### src/rtl/hub75_bcm_driver.sv
// HUB75 LED panel scanner with binary-coded modulation of BPC bit planes.
// Ports: clk/rst (async high), enable, rd_addr/rd_data framebuffer read,
// H75_* panel pins, frame_start one-clk pulse at the line wrap.
module hub75_bcm_driver #(
    parameter int COLS     = 64,
    parameter int ROW_BITS = 5,
    parameter int BPC      = 4,
    parameter int CLK_DIV  = 27,
    parameter int BASE_OE  = 2
) (
    input  logic                               clk,
    input  logic                               rst,
    input  logic                               enable,
    output logic [ROW_BITS+$clog2(COLS)-1:0]   rd_addr,
    input  logic [6*BPC-1:0]                   rd_data,
    output logic                               H75_R1,
    output logic                               H75_G1,
    output logic                               H75_B1,
    output logic                               H75_R2,
    output logic                               H75_G2,
    output logic                               H75_B2,
    output logic                               H75_A,
    output logic                               H75_B,
    output logic                               H75_C,
    output logic                               H75_D,
    output logic                               H75_E,
    output logic                               H75_Clk,
    output logic                               H75_Lat,
    output logic                               H75_OE,
    output logic                               frame_start
);
    localparam int CB         = $clog2(COLS);
    localparam int SHIFT_LAST = 2 * COLS;
    localparam int SHOW_MAX   = BASE_OE << (BPC - 1);
    localparam int CNT_MAX    = (SHIFT_LAST > SHOW_MAX) ? SHIFT_LAST : SHOW_MAX;
    localparam int CW         = $clog2(CNT_MAX + 1);
    localparam int DW         = $clog2(CLK_DIV);
    localparam int PW         = (BPC > 1) ? $clog2(BPC) : 1;

    typedef enum logic [2:0] {
        IDLE, SHIFT, BLANK, LATCH_HI, LATCH_LO, SHOW
    } state_t;

    state_t              state_q;
    logic [DW-1:0]       div_q;
    logic [CW-1:0]       cnt_q;
    logic [ROW_BITS-1:0] line_q;
    logic [PW-1:0]       plane_q;
    logic [ROW_BITS-1:0] row_q;
    logic [5:0]          rgb_q;
    logic                clk_q;
    logic                lat_q;
    logic                oe_q;
    logic                fs_q;

    logic                tick;
    logic                last_plane;
    logic                wrap;
    logic                show_last;
    logic [PW-1:0]       plane_d;
    logic [ROW_BITS-1:0] line_d;
    logic [CB-1:0]       col;
    logic [ROW_BITS-1:0] aline;
    logic [4:0]          row5;

    assign tick       = (div_q == DW'(CLK_DIV - 1));
    assign last_plane = (plane_q == PW'(BPC - 1));
    assign plane_d    = last_plane ? '0 : plane_q + PW'(1);
    assign line_d     = last_plane ? line_q + ROW_BITS'(1) : line_q;
    assign wrap       = last_plane && (line_q == '1);
    assign show_last  = (cnt_q == (CW'(BASE_OE) << plane_q) - CW'(1));

    // Bit p of each channel; bit 5 is R1, bit 0 is B2.
    function automatic logic [5:0] pick(input logic [6*BPC-1:0] d,
                                        input logic [PW-1:0] p);
        logic [5:0] r;
        for (int j = 0; j < 6; j++) begin
            r[j] = d[j*BPC + int'(p)];
        end
        return r;
    endfunction

    // Address runs one column ahead of the shifter so the registered
    // framebuffer has a full tick to answer. During SHOW it already
    // points at column 0 of the position the next SHIFT will use.
    always_comb begin
        col   = '0;
        aline = line_q;
        if (state_q == SHIFT) begin
            col = CB'((cnt_q >> 1) + CW'(1));
        end
        if (state_q == SHOW) begin
            aline = line_d;
        end
    end

    assign rd_addr = {aline, col};

    always_ff @(posedge clk or posedge rst) begin
        if (rst) begin
            state_q <= IDLE;
            div_q   <= '0;
            cnt_q   <= '0;
            line_q  <= '0;
            plane_q <= '0;
            row_q   <= '0;
            rgb_q   <= '0;
            clk_q   <= 1'b0;
            lat_q   <= 1'b0;
            oe_q    <= 1'b1;
            fs_q    <= 1'b0;
        end else begin
            fs_q  <= 1'b0;
            div_q <= tick ? '0 : div_q + DW'(1);
            if (tick) begin
                unique case (state_q)
                    IDLE: begin
                        if (enable) begin
                            state_q <= SHIFT;
                            cnt_q   <= '0;
                            clk_q   <= 1'b0;
                            rgb_q   <= pick(rd_data, plane_q);
                        end
                    end
                    SHIFT: begin
                        if (cnt_q == CW'(SHIFT_LAST)) begin
                            state_q <= BLANK;
                            oe_q    <= 1'b1;
                        end else begin
                            cnt_q <= cnt_q + CW'(1);
                            if (!cnt_q[0]) begin
                                clk_q <= 1'b1;
                            end else begin
                                clk_q <= 1'b0;
                                // The tick after the last rising edge only
                                // returns the clock low.
                                if (cnt_q != CW'(SHIFT_LAST - 1)) begin
                                    rgb_q <= pick(rd_data, plane_q);
                                end
                            end
                        end
                    end
                    BLANK: begin
                        state_q <= LATCH_HI;
                        lat_q   <= 1'b1;
                        row_q   <= line_q;
                    end
                    LATCH_HI: begin
                        state_q <= LATCH_LO;
                        lat_q   <= 1'b0;
                    end
                    LATCH_LO: begin
                        state_q <= SHOW;
                        oe_q    <= 1'b0;
                        cnt_q   <= '0;
                    end
                    SHOW: begin
                        if (show_last) begin
                            oe_q    <= 1'b1;
                            plane_q <= plane_d;
                            line_q  <= line_d;
                            fs_q    <= wrap;
                            if (enable) begin
                                state_q <= SHIFT;
                                cnt_q   <= '0;
                                clk_q   <= 1'b0;
                                rgb_q   <= pick(rd_data, plane_d);
                            end else begin
                                state_q <= IDLE;
                            end
                        end else begin
                            cnt_q <= cnt_q + CW'(1);
                        end
                    end
                    default: state_q <= IDLE;
                endcase
            end
        end
    end

    assign row5        = 5'(row_q);
    assign H75_R1      = rgb_q[5];
    assign H75_G1      = rgb_q[4];
    assign H75_B1      = rgb_q[3];
    assign H75_R2      = rgb_q[2];
    assign H75_G2      = rgb_q[1];
    assign H75_B2      = rgb_q[0];
    assign H75_A       = row5[0];
    assign H75_B       = row5[1];
    assign H75_C       = row5[2];
    assign H75_D       = row5[3];
    assign H75_E       = row5[4];
    assign H75_Clk     = clk_q;
    assign H75_Lat     = lat_q;
    assign H75_OE      = oe_q;
    assign frame_start = fs_q;
endmodule

### config.mk
export PLATFORM = ihp-sg13g2
export DESIGN_NAME = hub75_bcm_driver
export DESIGN_NICKNAME = d
export VERILOG_FILES = /design/src/rtl/hub75_bcm_driver.sv
export SDC_FILE = /design/constraint.sdc
export NUM_CORES = 1
export LEC_CHECK = 0
export BUFFER_PORTS_ARGS = -buffer_cell sg13g2_buf_2
export CAP_MARGIN = 25
export CORE_ASPECT_RATIO = 1.2
export CORE_MARGIN = 20
export CORE_UTILIZATION = 62
export CTS_CLUSTER_DIAMETER = 40
export DETAILED_ROUTE_END_ITERATION = 10
export GPL_ROUTABILITY_DRIVEN = 0
export PLACE_DENSITY = 0.93
export SYNTH_ARGS = -nofsm -noshare
export SYNTH_HDL_FRONTEND = slang
export SYNTH_SLANG_ARGS = --single-unit
### constraint.sdc
create_clock -name clk -period 2.46 [get_ports clk]
set_input_delay 0.492 -clock clk [delete_from_list [all_inputs] [get_ports clk]]
set_output_delay 0.492 -clock clk [all_outputs]
set_load 0.01 [all_outputs]
### ihp-sg13g2_excerpts/config.mk
# Excerpt of ihp-sg13g2/config.mk
# The design's config.mk overrides what is set with ?=.
export DONT_USE_CELLS += \
sg13g2_lgcp_1 \
sg13g2_sighold \
sg13g2_slgcp_1 \
sg13g2_dfrbp_2
export CORE_MARGIN ?= 17.5
export PLACE_DENSITY ?= 0.65
export MIN_ROUTING_LAYER    ?= Metal2
export MAX_ROUTING_LAYER    ?= Metal5
### ihp-sg13g2_excerpts/tech.lef
# Excerpt of ihp-sg13g2/lef/sg13g2_tech.lef
LAYER Metal1
  TYPE ROUTING ;
  DIRECTION HORIZONTAL ;
  PITCH 0.42 ;
  WIDTH 0.16 ;
END Metal1
LAYER Metal2
  TYPE ROUTING ;
  DIRECTION VERTICAL ;
  PITCH 0.48 ;
  WIDTH 0.20 ;
END Metal2
LAYER Metal3
  TYPE ROUTING ;
  DIRECTION HORIZONTAL ;
  PITCH 0.42 ;
  WIDTH 0.20 ;
END Metal3
LAYER Metal4
  TYPE ROUTING ;
  DIRECTION VERTICAL ;
  PITCH 0.48 ;
  WIDTH 0.20 ;
END Metal4
LAYER Metal5
  TYPE ROUTING ;
  DIRECTION HORIZONTAL ;
  PITCH 0.42 ;
  WIDTH 0.20 ;
END Metal5
# Excerpt of ihp-sg13g2/lef/sg13g2_stdcell.lef
SITE CoreSite
  CLASS CORE ;
  SIZE 0.48 BY 3.78 ;
END CoreSite
### ihp-sg13g2_excerpts/setRC.tcl
# Excerpt of ihp-sg13g2/setRC.tcl
# kohm/um and pF/um, for estimates until the routed wires are extracted.
set_layer_rc -layer Metal2 -resistance 2.53519E-03 -capacitance 1.69121E-04
set_layer_rc -layer Metal3 -resistance 1.54329E-03 -capacitance 1.82832E-04
set_layer_rc -layer Metal4 -resistance 6.31424E-04 -capacitance 1.66454E-04
set_layer_rc -layer Metal5 -resistance 6.84051E-04 -capacitance 8.57431E-05
set_wire_rc -signal -resistance 2.07259E-03 -capacitance 1.73072E-04
set_wire_rc -clock -resistance 2.48603E-03 -capacitance 1.44812E-04
### ihp-sg13g2_excerpts/cells.lib
/* Excerpt of the cell library that the flow read, with its values unchanged. Cells: for some kinds
   of gate, the type with the most total area after synthesis. It also covers part of the worst
   setup path after layout. Some of that path's arcs have their delay table, with only the index
   points near the path's slews and loads. Of an arc's conditions, only those that set its delay on
   the path are kept. Everything else is left out. */
/* ihp-sg13g2/lib/sg13g2_stdcell_typ_1p20V_25C.lib */
library (sg13g2_stdcell_typ_1p20V_25C) {
  delay_model : table_lookup;
  capacitive_load_unit (1,pf);
  leakage_power_unit : "1pW";
  time_unit : "1ns";
  voltage_unit : "1V";
  nom_temperature : 25;
  nom_voltage : 1.2;
  operating_conditions (sg13g2_stdcell_typ_1p20V_25C) {
    process : 1;
    temperature : 25;
    voltage : 1.2;
  }
  lu_table_template (TIMING_DELAY_7x7ds1) {
    variable_1 : input_net_transition;
    variable_2 : total_output_net_capacitance;
  }
  cell (sg13g2_and4_1) {
    area : 14.5152;
    pin (X) {
      direction : "output";
      function : "(A*B*C*D)";
      max_capacitance : 0.3;
      timing () {
        related_pin : "D";
        timing_sense : positive_unate;
        timing_type : combinational;
        cell_rise (TIMING_DELAY_7x7ds1) {
          index_1 ("0.174, 0.3294, 0.6408");
          index_2 ("0.001, 0.0234, 0.039");
          values ( \
            "0.188147, 0.272422, 0.317811", \
            "0.219707, 0.306693, 0.352879", \
            "0.266848, 0.358678, 0.406037" \
          );
        }
      }
    }
    pin (A) {
      direction : "input";
      capacitance : 0.00236977;
    }
    pin (B) {
      direction : "input";
      capacitance : 0.00249579;
    }
    pin (C) {
      direction : "input";
      capacitance : 0.00249119;
    }
    pin (D) {
      direction : "input";
      capacitance : 0.00249915;
    }
  }
  cell (sg13g2_buf_1) {
    area : 7.2576;
    pin (X) {
      direction : "output";
      function : "A";
      max_capacitance : 0.3;
      timing () {
        related_pin : "A";
        timing_sense : positive_unate;
        timing_type : combinational;
        cell_rise (TIMING_DELAY_7x7ds1) {
          index_1 ("0.0186, 0.0966, 0.174, 0.3294");
          index_2 ("0.039, 0.0648, 0.108");
          values ( \
            "0.158891, 0.230819, 0.350969", \
            "0.192875, 0.26469, 0.385024", \
            "0.214343, 0.286279, 0.406452", \
            "0.246186, 0.317797, 0.437829" \
          );
        }
      }
    }
    pin (A) {
      direction : "input";
      capacitance : 0.00226339;
    }
  }
  cell (sg13g2_buf_2) {
    area : 9.072;
    pin (X) {
      direction : "output";
      function : "A";
      max_capacitance : 0.6;
      timing () {
        related_pin : "A";
        timing_sense : positive_unate;
        timing_type : combinational;
        cell_rise (TIMING_DELAY_7x7ds1) {
          index_1 ("0.0186, 0.0966");
          index_2 ("0.001, 0.0468, 0.078");
          values ( \
            "0.0560683, 0.126202, 0.169967", \
            "0.0935084, 0.164723, 0.20844" \
          );
        }
      }
    }
    pin (A) {
      direction : "input";
      capacitance : 0.00261926;
    }
  }
  cell (sg13g2_dfrbpq_1) {
    area : 48.9888;
    cell_leakage_power : 510.516;
    pin (Q) {
      direction : "output";
      function : "IQ";
      max_capacitance : 0.3;
      timing () {
        related_pin : "CLK";
        timing_sense : non_unate;
        timing_type : rising_edge;
        cell_rise (TIMING_DELAY_7x7ds1) {
          index_1 ("0.0186, 0.0966, 0.174");
          index_2 ("0.001, 0.0234, 0.039, 0.0648");
          values ( \
            "0.156312, 0.221556, 0.264872, 0.336742", \
            "0.193883, 0.259702, 0.303134, 0.374646", \
            "0.219552, 0.28525, 0.328671, 0.400172" \
          );
        }
      }
    }
    pin (CLK) {
      direction : "input";
      capacitance : 0.00276968;
    }
    pin (D) {
      direction : "input";
      capacitance : 0.00141962;
    }
    pin (RESET_B) {
      direction : "input";
      capacitance : 0.00508666;
    }
    ff (IQ,IQN) {
      clear : "RESET_B'";
      clocked_on : "CLK";
      next_state : "D";
    }
  }
  cell (sg13g2_mux2_1) {
    area : 18.144;
    cell_leakage_power : 246.339;
    pin (X) {
      direction : "output";
      function : "(!S*A0)+(S*A1)";
      max_capacitance : 0.3;
    }
    pin (A0) {
      direction : "input";
      capacitance : 0.00278055;
    }
    pin (A1) {
      direction : "input";
      capacitance : 0.00288461;
    }
    pin (S) {
      direction : "input";
      capacitance : 0.00505031;
    }
  }
  cell (sg13g2_nand3_1) {
    area : 9.072;
    pin (Y) {
      direction : "output";
      function : "!(A*B*C)";
      max_capacitance : 0.3;
      timing () {
        related_pin : "C";
        timing_sense : negative_unate;
        timing_type : combinational;
        cell_fall (TIMING_DELAY_7x7ds1) {
          index_1 ("0.0186, 0.0966");
          index_2 ("0.001, 0.0234");
          values ( \
            "0.0571511, 0.192513", \
            "0.0828929, 0.223763" \
          );
        }
      }
    }
    pin (A) {
      direction : "input";
      capacitance : 0.00287977;
    }
    pin (B) {
      direction : "input";
      capacitance : 0.00300949;
    }
    pin (C) {
      direction : "input";
      capacitance : 0.00297917;
    }
  }
  cell (sg13g2_nor2_1) {
    area : 7.2576;
    pin (Y) {
      direction : "output";
      function : "!(A+B)";
      max_capacitance : 0.3;
      timing () {
        related_pin : "B";
        timing_sense : negative_unate;
        timing_type : combinational;
        cell_rise (TIMING_DELAY_7x7ds1) {
          index_1 ("0.0186, 0.0966, 0.174");
          index_2 ("0.001, 0.0234");
          values ( \
            "0.0354437, 0.167884", \
            "0.0583183, 0.203188", \
            "0.0706742, 0.236449" \
          );
        }
      }
    }
    pin (A) {
      direction : "input";
      capacitance : 0.00304068;
    }
    pin (B) {
      direction : "input";
      capacitance : 0.00291906;
    }
  }
  cell (sg13g2_o21ai_1) {
    area : 9.072;
    cell_leakage_power : 126.64;
    pin (Y) {
      direction : "output";
      function : "!((A1+A2)*B1)";
      max_capacitance : 0.3;
    }
    pin (A1) {
      direction : "input";
      capacitance : 0.00337155;
    }
    pin (A2) {
      direction : "input";
      capacitance : 0.0033406;
    }
    pin (B1) {
      direction : "input";
      capacitance : 0.00320963;
    }
  }
  cell (sg13g2_xnor2_1) {
    area : 14.5152;
    cell_leakage_power : 194.767;
    pin (Y) {
      direction : "output";
      function : "!(A^B)";
      max_capacitance : 0.3;
    }
    pin (A) {
      direction : "input";
      capacitance : 0.00562179;
    }
    pin (B) {
      direction : "input";
      capacitance : 0.00508831;
    }
  }
  cell (sg13g2_xor2_1) {
    area : 14.5152;
    pin (X) {
      direction : "output";
      function : "(A^B)";
      max_capacitance : 0.3;
      timing () {
        related_pin : "B";
        timing_sense : positive_unate;
        timing_type : combinational;
        when : "!A";
        cell_rise (TIMING_DELAY_7x7ds1) {
          index_1 ("0.0966, 0.174, 0.3294");
          index_2 ("0.001, 0.0234");
          values ( \
            "0.106176, 0.236836", \
            "0.127468, 0.258204", \
            "0.158904, 0.289961" \
          );
        }
      }
    }
    pin (A) {
      direction : "input";
      capacitance : 0.00574527;
    }
    pin (B) {
      direction : "input";
      capacitance : 0.00513561;
    }
  }
}
Word-level counts from Yosys, hierarchy flattened
Cells that the tools add are included.
{"block": "op_classes", "n_addsub": 16, "n_mux": 67, "n_reduce_logical": 14, "n_shift": 1, "n_eq_ne": 18, "magnitude_cmp": 12}
{"operator": "$bmux W1 S5", "count": 10}
{"operator": "$mux W6", "count": 7}
{"operator": "$mux W1", "count": 32}
{"operator": "$pmux W8 S4", "count": 1}
{"operator": "$add A5 B2 Y6 const A", "count": 4}
{"operator": "$lt A5 B6 Y1 const B", "count": 4}
{"operator": "$lt A6 B6 Y1 const B", "count": 4}
{"operator": "$mux W8", "count": 3}
{"operator": "$add A4 B2 Y5 const A", "count": 4}
{"operator": "$pmux W3 S6", "count": 1}
{"operator": "$pmux W6 S3", "count": 1}
{"operator": "$mux W5", "count": 3}
{"operator": "$lt A2 B6 Y1 const B", "count": 2}
{"operator": "$lt A4 B6 Y1 const B", "count": 2}
{"operator": "$reduce_and A4 Y1", "count": 3}
{"operator": "$add A5 B1 Y5 const B", "count": 2}
{"operator": "$eq A5 B5 Y1 const B", "count": 2}
{"operator": "$ne A2 B2 Y1 const B", "count": 5}
{"operator": "$mux W3", "count": 3}
{"operator": "$add A3 B2 Y4 const A", "count": 2}
{"operator": "$add A8 B1 Y8 const B", "count": 1}
{"operator": "$eq A8 B8 Y1", "count": 1}
{"operator": "$eq A8 B8 Y1 const B", "count": 1}
{"operator": "$ne A8 B7 Y1 const B", "count": 1}
{"operator": "other kinds (21)", "count": 29}
{"block": "totals", "output_inout_bits": 26, "elab_cells": 139, "in_bits": 27, "register_bits": 38}

Depth between registers and ports, before layout
{"block": "logic_depth", "ltp_word": 9, "ltp_mapped": 8, "depth_no_buf": 5}

Worst setup path after synthesis
No wires, ideal clock.
{"block": "synth_timing", "path_type": "flip-flop to output port", "from": "register state_q[1]", "to": "output port rd_addr[7]", "required_time_ns": 1.968, "stages_incl_launch_ff": 6, "t_arrival_ns": 0.864, "slack_ns": 1.104, "n_path_buf": 1, "path_cell_list": "dfrbpq_1 > buf_4 > nand2b_2 > nor2_1 > and4_1 > xor2_1"}
{"block": "synth_between", "elab_chain_len": 2}
{"element": "start, declared", "line_no": "44", "source": "state_t state_q;"}
{"element": "start signal, assigned", "line_no": "101", "source": "state_q <= IDLE;"}
{"element": "start signal, assigned", "line_no": "119", "source": "state_q <= SHIFT;"}
{"element": "start signal, assigned", "line_no": "127", "source": "state_q <= BLANK;"}
{"element": "$eq A3 B3 Y1", "line_no": "92", "source": "if (state_q == SHOW) begin"}
{"element": "$mux W5", "line_no": "92"}
{"element": "end, declared", "line_no": "14", "source": "output logic [ROW_BITS+$clog2(COLS)-1:0] rd_addr,"}
No other way between the ends.

Worst setup path after layout
{"block": "layout_timing", "from": "register plane_q[0]", "to": "output port rd_addr[10]"}
{"block": "layout_between", "elab_chain_len": 3}
{"element": "start, declared", "line_no": "48", "source": "logic [PW-1:0] plane_q;"}
{"element": "start signal, assigned", "line_no": "160", "source": "plane_q <= plane_d;"}
{"element": "$eq A2 B2 Y1", "line_no": "67", "source": "assign last_plane = (plane_q == PW'(BPC - 1));"}
{"element": "$mux W5", "line_no": "69", "source": "assign line_d = last_plane ? line_q + ROW_BITS'(1) : line_q;"}
{"element": "$mux W5", "line_no": "92"}
No other way between the ends.

Cells and area after synthesis, for the excerpt's cell types
{"lib_cell": "dfrbpq_1", "count": 38, "area_um2": 1861.6}
{"lib_cell": "mux2_1", "count": 27, "area_um2": 489.9}
{"lib_cell": "xnor2_1", "count": 14, "area_um2": 203.2}
{"lib_cell": "o21ai_1", "count": 18, "area_um2": 163.3}
{"lib_cell": "nor2_1", "count": 22, "area_um2": 159.7}
{"lib_cell": "nand3_1", "count": 13, "area_um2": 117.9}
{"lib_cell": "xor2_1", "count": 6, "area_um2": 87.1}
{"lib_cell": "and4_1", "count": 3, "area_um2": 43.5}
{"lib_cell": "buf_1", "count": 4, "area_um2": 29.0}
{"lib_cell": "buf_2", "count": 3, "area_um2": 27.2}
{"lib_cell": "other types (28)", "count": 130, "area_um2": 1698.1}
{"lib_cell": "all cells", "count": 278, "area_um2": 4880.6}

Cell delays on the worst setup path of the routed design
Loads are pin plus wire capacitance. Wire resistance can move a delay away from a plain table lookup.
{"block": "layout_launch", "path_type": "flip-flop to output port", "launch_clk_at_ns": 0.2161}
{"lib_cell": "dfrbpq_1", "arc": "CLK to Q", "edges": "rise to rise", "wire_delay_in_ns": 0.0000, "in_slew_ns": 0.0386, "output_load_pF": 0.0248, "arc_delay_ns": 0.2351, "out_arrival_ns": 0.4512}
{"lib_cell": "buf_1", "arc": "A to X", "edges": "rise to rise", "wire_delay_in_ns": 0.0003, "in_slew_ns": 0.1065, "output_load_pF": 0.0427, "arc_delay_ns": 0.2053, "out_arrival_ns": 0.6567}
{"lib_cell": "and4_1", "arc": "D to X", "edges": "rise to rise", "wire_delay_in_ns": 0.0004, "in_slew_ns": 0.1791, "output_load_pF": 0.0127, "arc_delay_ns": 0.2333, "out_arrival_ns": 0.8904}
{"lib_cell": "nand3_1", "arc": "C to Y", "edges": "rise to fall", "wire_delay_in_ns": 0.0001, "in_slew_ns": 0.0759, "output_load_pF": 0.0069, "arc_delay_ns": 0.1128, "out_arrival_ns": 1.0033}
{"lib_cell": "nor2_1", "arc": "B to Y", "edges": "fall to rise", "wire_delay_in_ns": 0.0000, "in_slew_ns": 0.0926, "output_load_pF": 0.0061, "arc_delay_ns": 0.0901, "out_arrival_ns": 1.0935}
{"lib_cell": "xor2_1", "arc": "B to X", "edges": "rise to rise", "wire_delay_in_ns": 0.0000, "in_slew_ns": 0.1085, "output_load_pF": 0.0033, "arc_delay_ns": 0.1228, "out_arrival_ns": 1.2163}
{"lib_cell": "buf_2", "arc": "A to X", "edges": "rise to rise", "wire_delay_in_ns": 0.0000, "in_slew_ns": 0.0593, "output_load_pF": 0.0151, "arc_delay_ns": 0.0973, "out_arrival_ns": 1.3136}
{"block": "layout_path_end", "t_arrival_ns": 1.3138, "required_time_ns": 1.9680, "slack_ns": 0.6542}

==> results.md <==
* #FFs+latches synth at 38
* DRC at 0
* Mapped Cells at 278
* Syn Nets at 305
* Net count, final at 374
* Crit path largest cell delay at 0.24 ns
* Initial antenna violation count at 0
* Reg-to-reg startpoint: plane_q[0]$_DFFE_PP0P_
* Minimum clock period at 1.81 ns
* First-pass GRT wire length at 14900 um
* Die Ht at 137 um
* Slowest cell on crit path: dfrbpq_1
* Share of cells above drive strength 1 at 19.9%
* RSZ-0062 raised after global routing: false
* Psw at 0.156 mW
* R2r endpoint: rgb_q[3]$_DFFE_PP0P_
* YS warnings at 1
* Worst hold path class: reg -> reg
* Crit path required time at 1.97 ns
* Routed vias/inst at 6.65
* Die ar. at 0.0166 mm2
* Max Slew Vio Count at 0
* Pwr Density at 210 mW/mm2
* Metal3 GRT Util at 10.6%
* Status: complete, no violations
* WHS Path Cells at 2
* # diodes at 0
* Reg clk slew, reported paths at 0.04 ns
* Crit. End Element: output port
* Setup ws final at 0.654 ns
* Hold Startpoint: H75_Clk$_DFFE_PP0P_
* Count of cell types in the netlist at 38
* Avg Cell Area, Syn at 17.6 um2
* Largest net degree at the start of global routing at 9
* Maximum VDD drop at 2.28 mV
* Switch share at 14.0%
* Pre-CTS setup slack at 0.797 ns
* Delay-heaviest family, CP: simple AND/OR/NAND/NOR gates
* WP buf/inv at 2
* Slew margin rel. at 85.2%
* Hold EP: H75_Clk$_DFFE_PP0P_
* Clock buffer count from CTS at 9
* Post CTS Setup Buffer Count at 0
* Comb power frac at 3.9%
* Crit-path max FO at 8
* H-tree Lvls at 3
* Cts hold-fix bufs at 0
* Final setup violating endpoints at 0
* Detailed placement HPWL at 7790 um
* Cell Int Power at 0.960 mW
* Initial core utilization at 64.0%
* Top cells by area, synth: dfrbpq_1, mux2_1, mux4_1
* Antenna Nets Post-Route at 0
* Setup TNS at 0 ns
* Sink Count at 38
* Crit path depth at 6
* Crit path DAT at 1.31 ns
* PostCTS Resize Cnt at 0
* Number of global-route vias before repair at 2232
* FF-to-FF setup slack at 0.79 ns
* WS Path Type: reg -> out
* Root Driver: buf_4
* Seq pwr share at 71.7%
* CTS tree: done
* First-pass DRT Iterations at 4
* I/O pin count at 53
* Clock power share at 24.4%
* Area Overhead vs Synth at 9.11%
* Port Buffers at 52
* Vias at 2308
* CTS max path bufs at 2
* Worst-Margin Slew at 0.370 ns
* Sequential element share of the synthesized area at 38.1%
* Synthesized cell area at 0.00488 mm2
* F_max at 554 MHz
* Fillers at 344
* Dominant synthesized flop cell: dfrbpq_1
* Routing usage on Metal2 at 22.4%
* Area leader, netlist: dfrbpq_1
* Grt total ovfl at 0
* Worst Clk Skew at 0.00497 ns
* Core Util, Final at 69.9%
* GRT Metal4 Usage at 0%
* Register area at 0.00186 mm2
* Latest clock arrival within the worst-skew pair at 0.22 ns
* Max_cap viols at 0
* Fin crit share at 73.4%
* Avg WL per Cell at 27.9 um
* Initial DRC count at 267
* Final hold slack at 0.313 ns
* P_leak at 179 nW
* FF-to-FF path depth at 6
* Crit path cell chain: buf_1, and4_1, nand3_1, nor2_1, xor2_1, buf_2
* Drt total wl at 9680 um
* Horiz. Die Dim at 121 um
* Tot GR Track Use at 7.96%
* N_taps at 0
* Total power at 1.12 mW
* Max-fanout violation count at 0
* GR peak layer: Metal2
* Core ar. at 0.00762 mm2
* FP Rows at 25
* Final hold violations at 0
* Footprint of the multi-input gates at 0.00260 mm2
* Startpoint types: flip-flop
* Synth top area share at 38.1%
-- logic make-up (layout without fill, tap and decap cells) --
logic type,count (synthesis),in the layout,share of synthesized area (%)
buffers and inverters,32,101,8.62
and+or+nand+nor,108,108,21.2
muxes,36,36,17.1
AOI/OAI and AO/OA,44,44,8.99
DFF,38,38,38.1
xor gates and xnor gates,20,20,5.95
-- synth_stat cells (3+ instances only) --
library cell  count
dfrbpq_1         38
mux2_1           27
nor2_1           22
o21ai_1          18
a21oi_1          15
nand2_1          15
xnor2_1          14
inv_1            13
nand3_1          13
mux4_1            9
and2_1            8
buf_4             6
xor2_1            6
and3_1            5
nand2b_1          5
nand4_1           5
nor2b_1           5
nor3_1            5
or2_1             5
a22oi_1           4
buf_1             4
a21o_1            3
a221oi_1          3
and4_1            3
buf_16            3
buf_2             3
buf_8             3
nor4_1            3
or4_1             3
-- metrics by stage --
step	instances	cell area, um2
2_1_floorplan	278	4880
3_3_place_gp	336	5180
3_5_place_dp	336	5180
4_1_cts	347	5330
5_1_grt	347	5330
6_report	347	5330
-- power by group through the flow --
stage | clock network [mW] | logic (mW) | registers (mW)
3_5_place_dp | 0 | 0.0435 | 0.810
3_3_place_gp | 0 | 0.0405 | 0.810
4_1_cts | 0.279 | 0.0435 | 0.800
2_1_floorplan | 0 | 0.0196 | 0.810
6_report | 0.272 | 0.0439 | 0.801
5_1_grt | 0.307 | 0.0465 | 0.799
-- registers in the layout (all words and copies together) (netlist names) --
signal,count
line_q,5
cnt_q,8
plane_q,2
row5,5
H75_Clk,1
frame_start,1
H75_Lat,1
rgb_q,6
state_q,3
H75_OE,1
div_q,5
-- worst max path at each step --
stage | start | end | slack, ns
final | plane_q[0]$_DFFE_PP0P_ | rd_addr[10] | 0.65
after global routing | plane_q[0]$_DFFE_PP0P_ | rd_addr[10] | 0.57
after CTS | plane_q[0]$_DFFE_PP0P_ | rd_addr[10] | 0.66
after floorplan | rst | H75_Clk$_DFFE_PP0P_ | 1.10
after global placement | state_q[2]$_DFFE_PP0P_ | rgb_q[1]$_DFFE_PP0P_ | 0.92
after detailed placement | plane_q[0]$_DFFE_PP0P_ | rgb_q[3]$_DFFE_PP0P_ | 0.80
-- per-layer routing --
layer,vias up,wire length [um]
Metal3,97,3640
Metal2,1041,5550
Metal4,0,491
Metal1,1170,-
Metal5,-,0
-- worst reg2reg max path, stage by stage (launching register included) --
cell,delay [ns]
dfrbpq_1,0.24
buf_1,0.21
xnor2_1,0.14
a22oi_1,0.16
a221oi_1,0.22
nand3_1,0.35
mux2_1,0.23
-- placed cells by master, fill, tap and decap left out, drive strengths merged, types with 6 or more instances in the layout --
cell type	Yosys	final
nor3	7	7
inv	13	15
nand2b	6	6
nor2	23	23
dfrbpq	38	38
nand3	13	13
and2	8	8
mux2	27	27
a21oi	16	16
nand2	16	16
o21ai	18	18
mux4	9	9
buf	19	86
xnor2	14	14
xor2	6	6
-- layout make-up --
cell class / instances / share of cell area [%]
multi-input cells: 208 / 48.8
flip-flops and latches: 38 / 35.0
repair buffers: 77 / 12.3
clock buffers: 9 / 2.45
inverters: 13 / 1.33
clock inverters: 2 / 0.204
(Power assumes the default switching activity.)
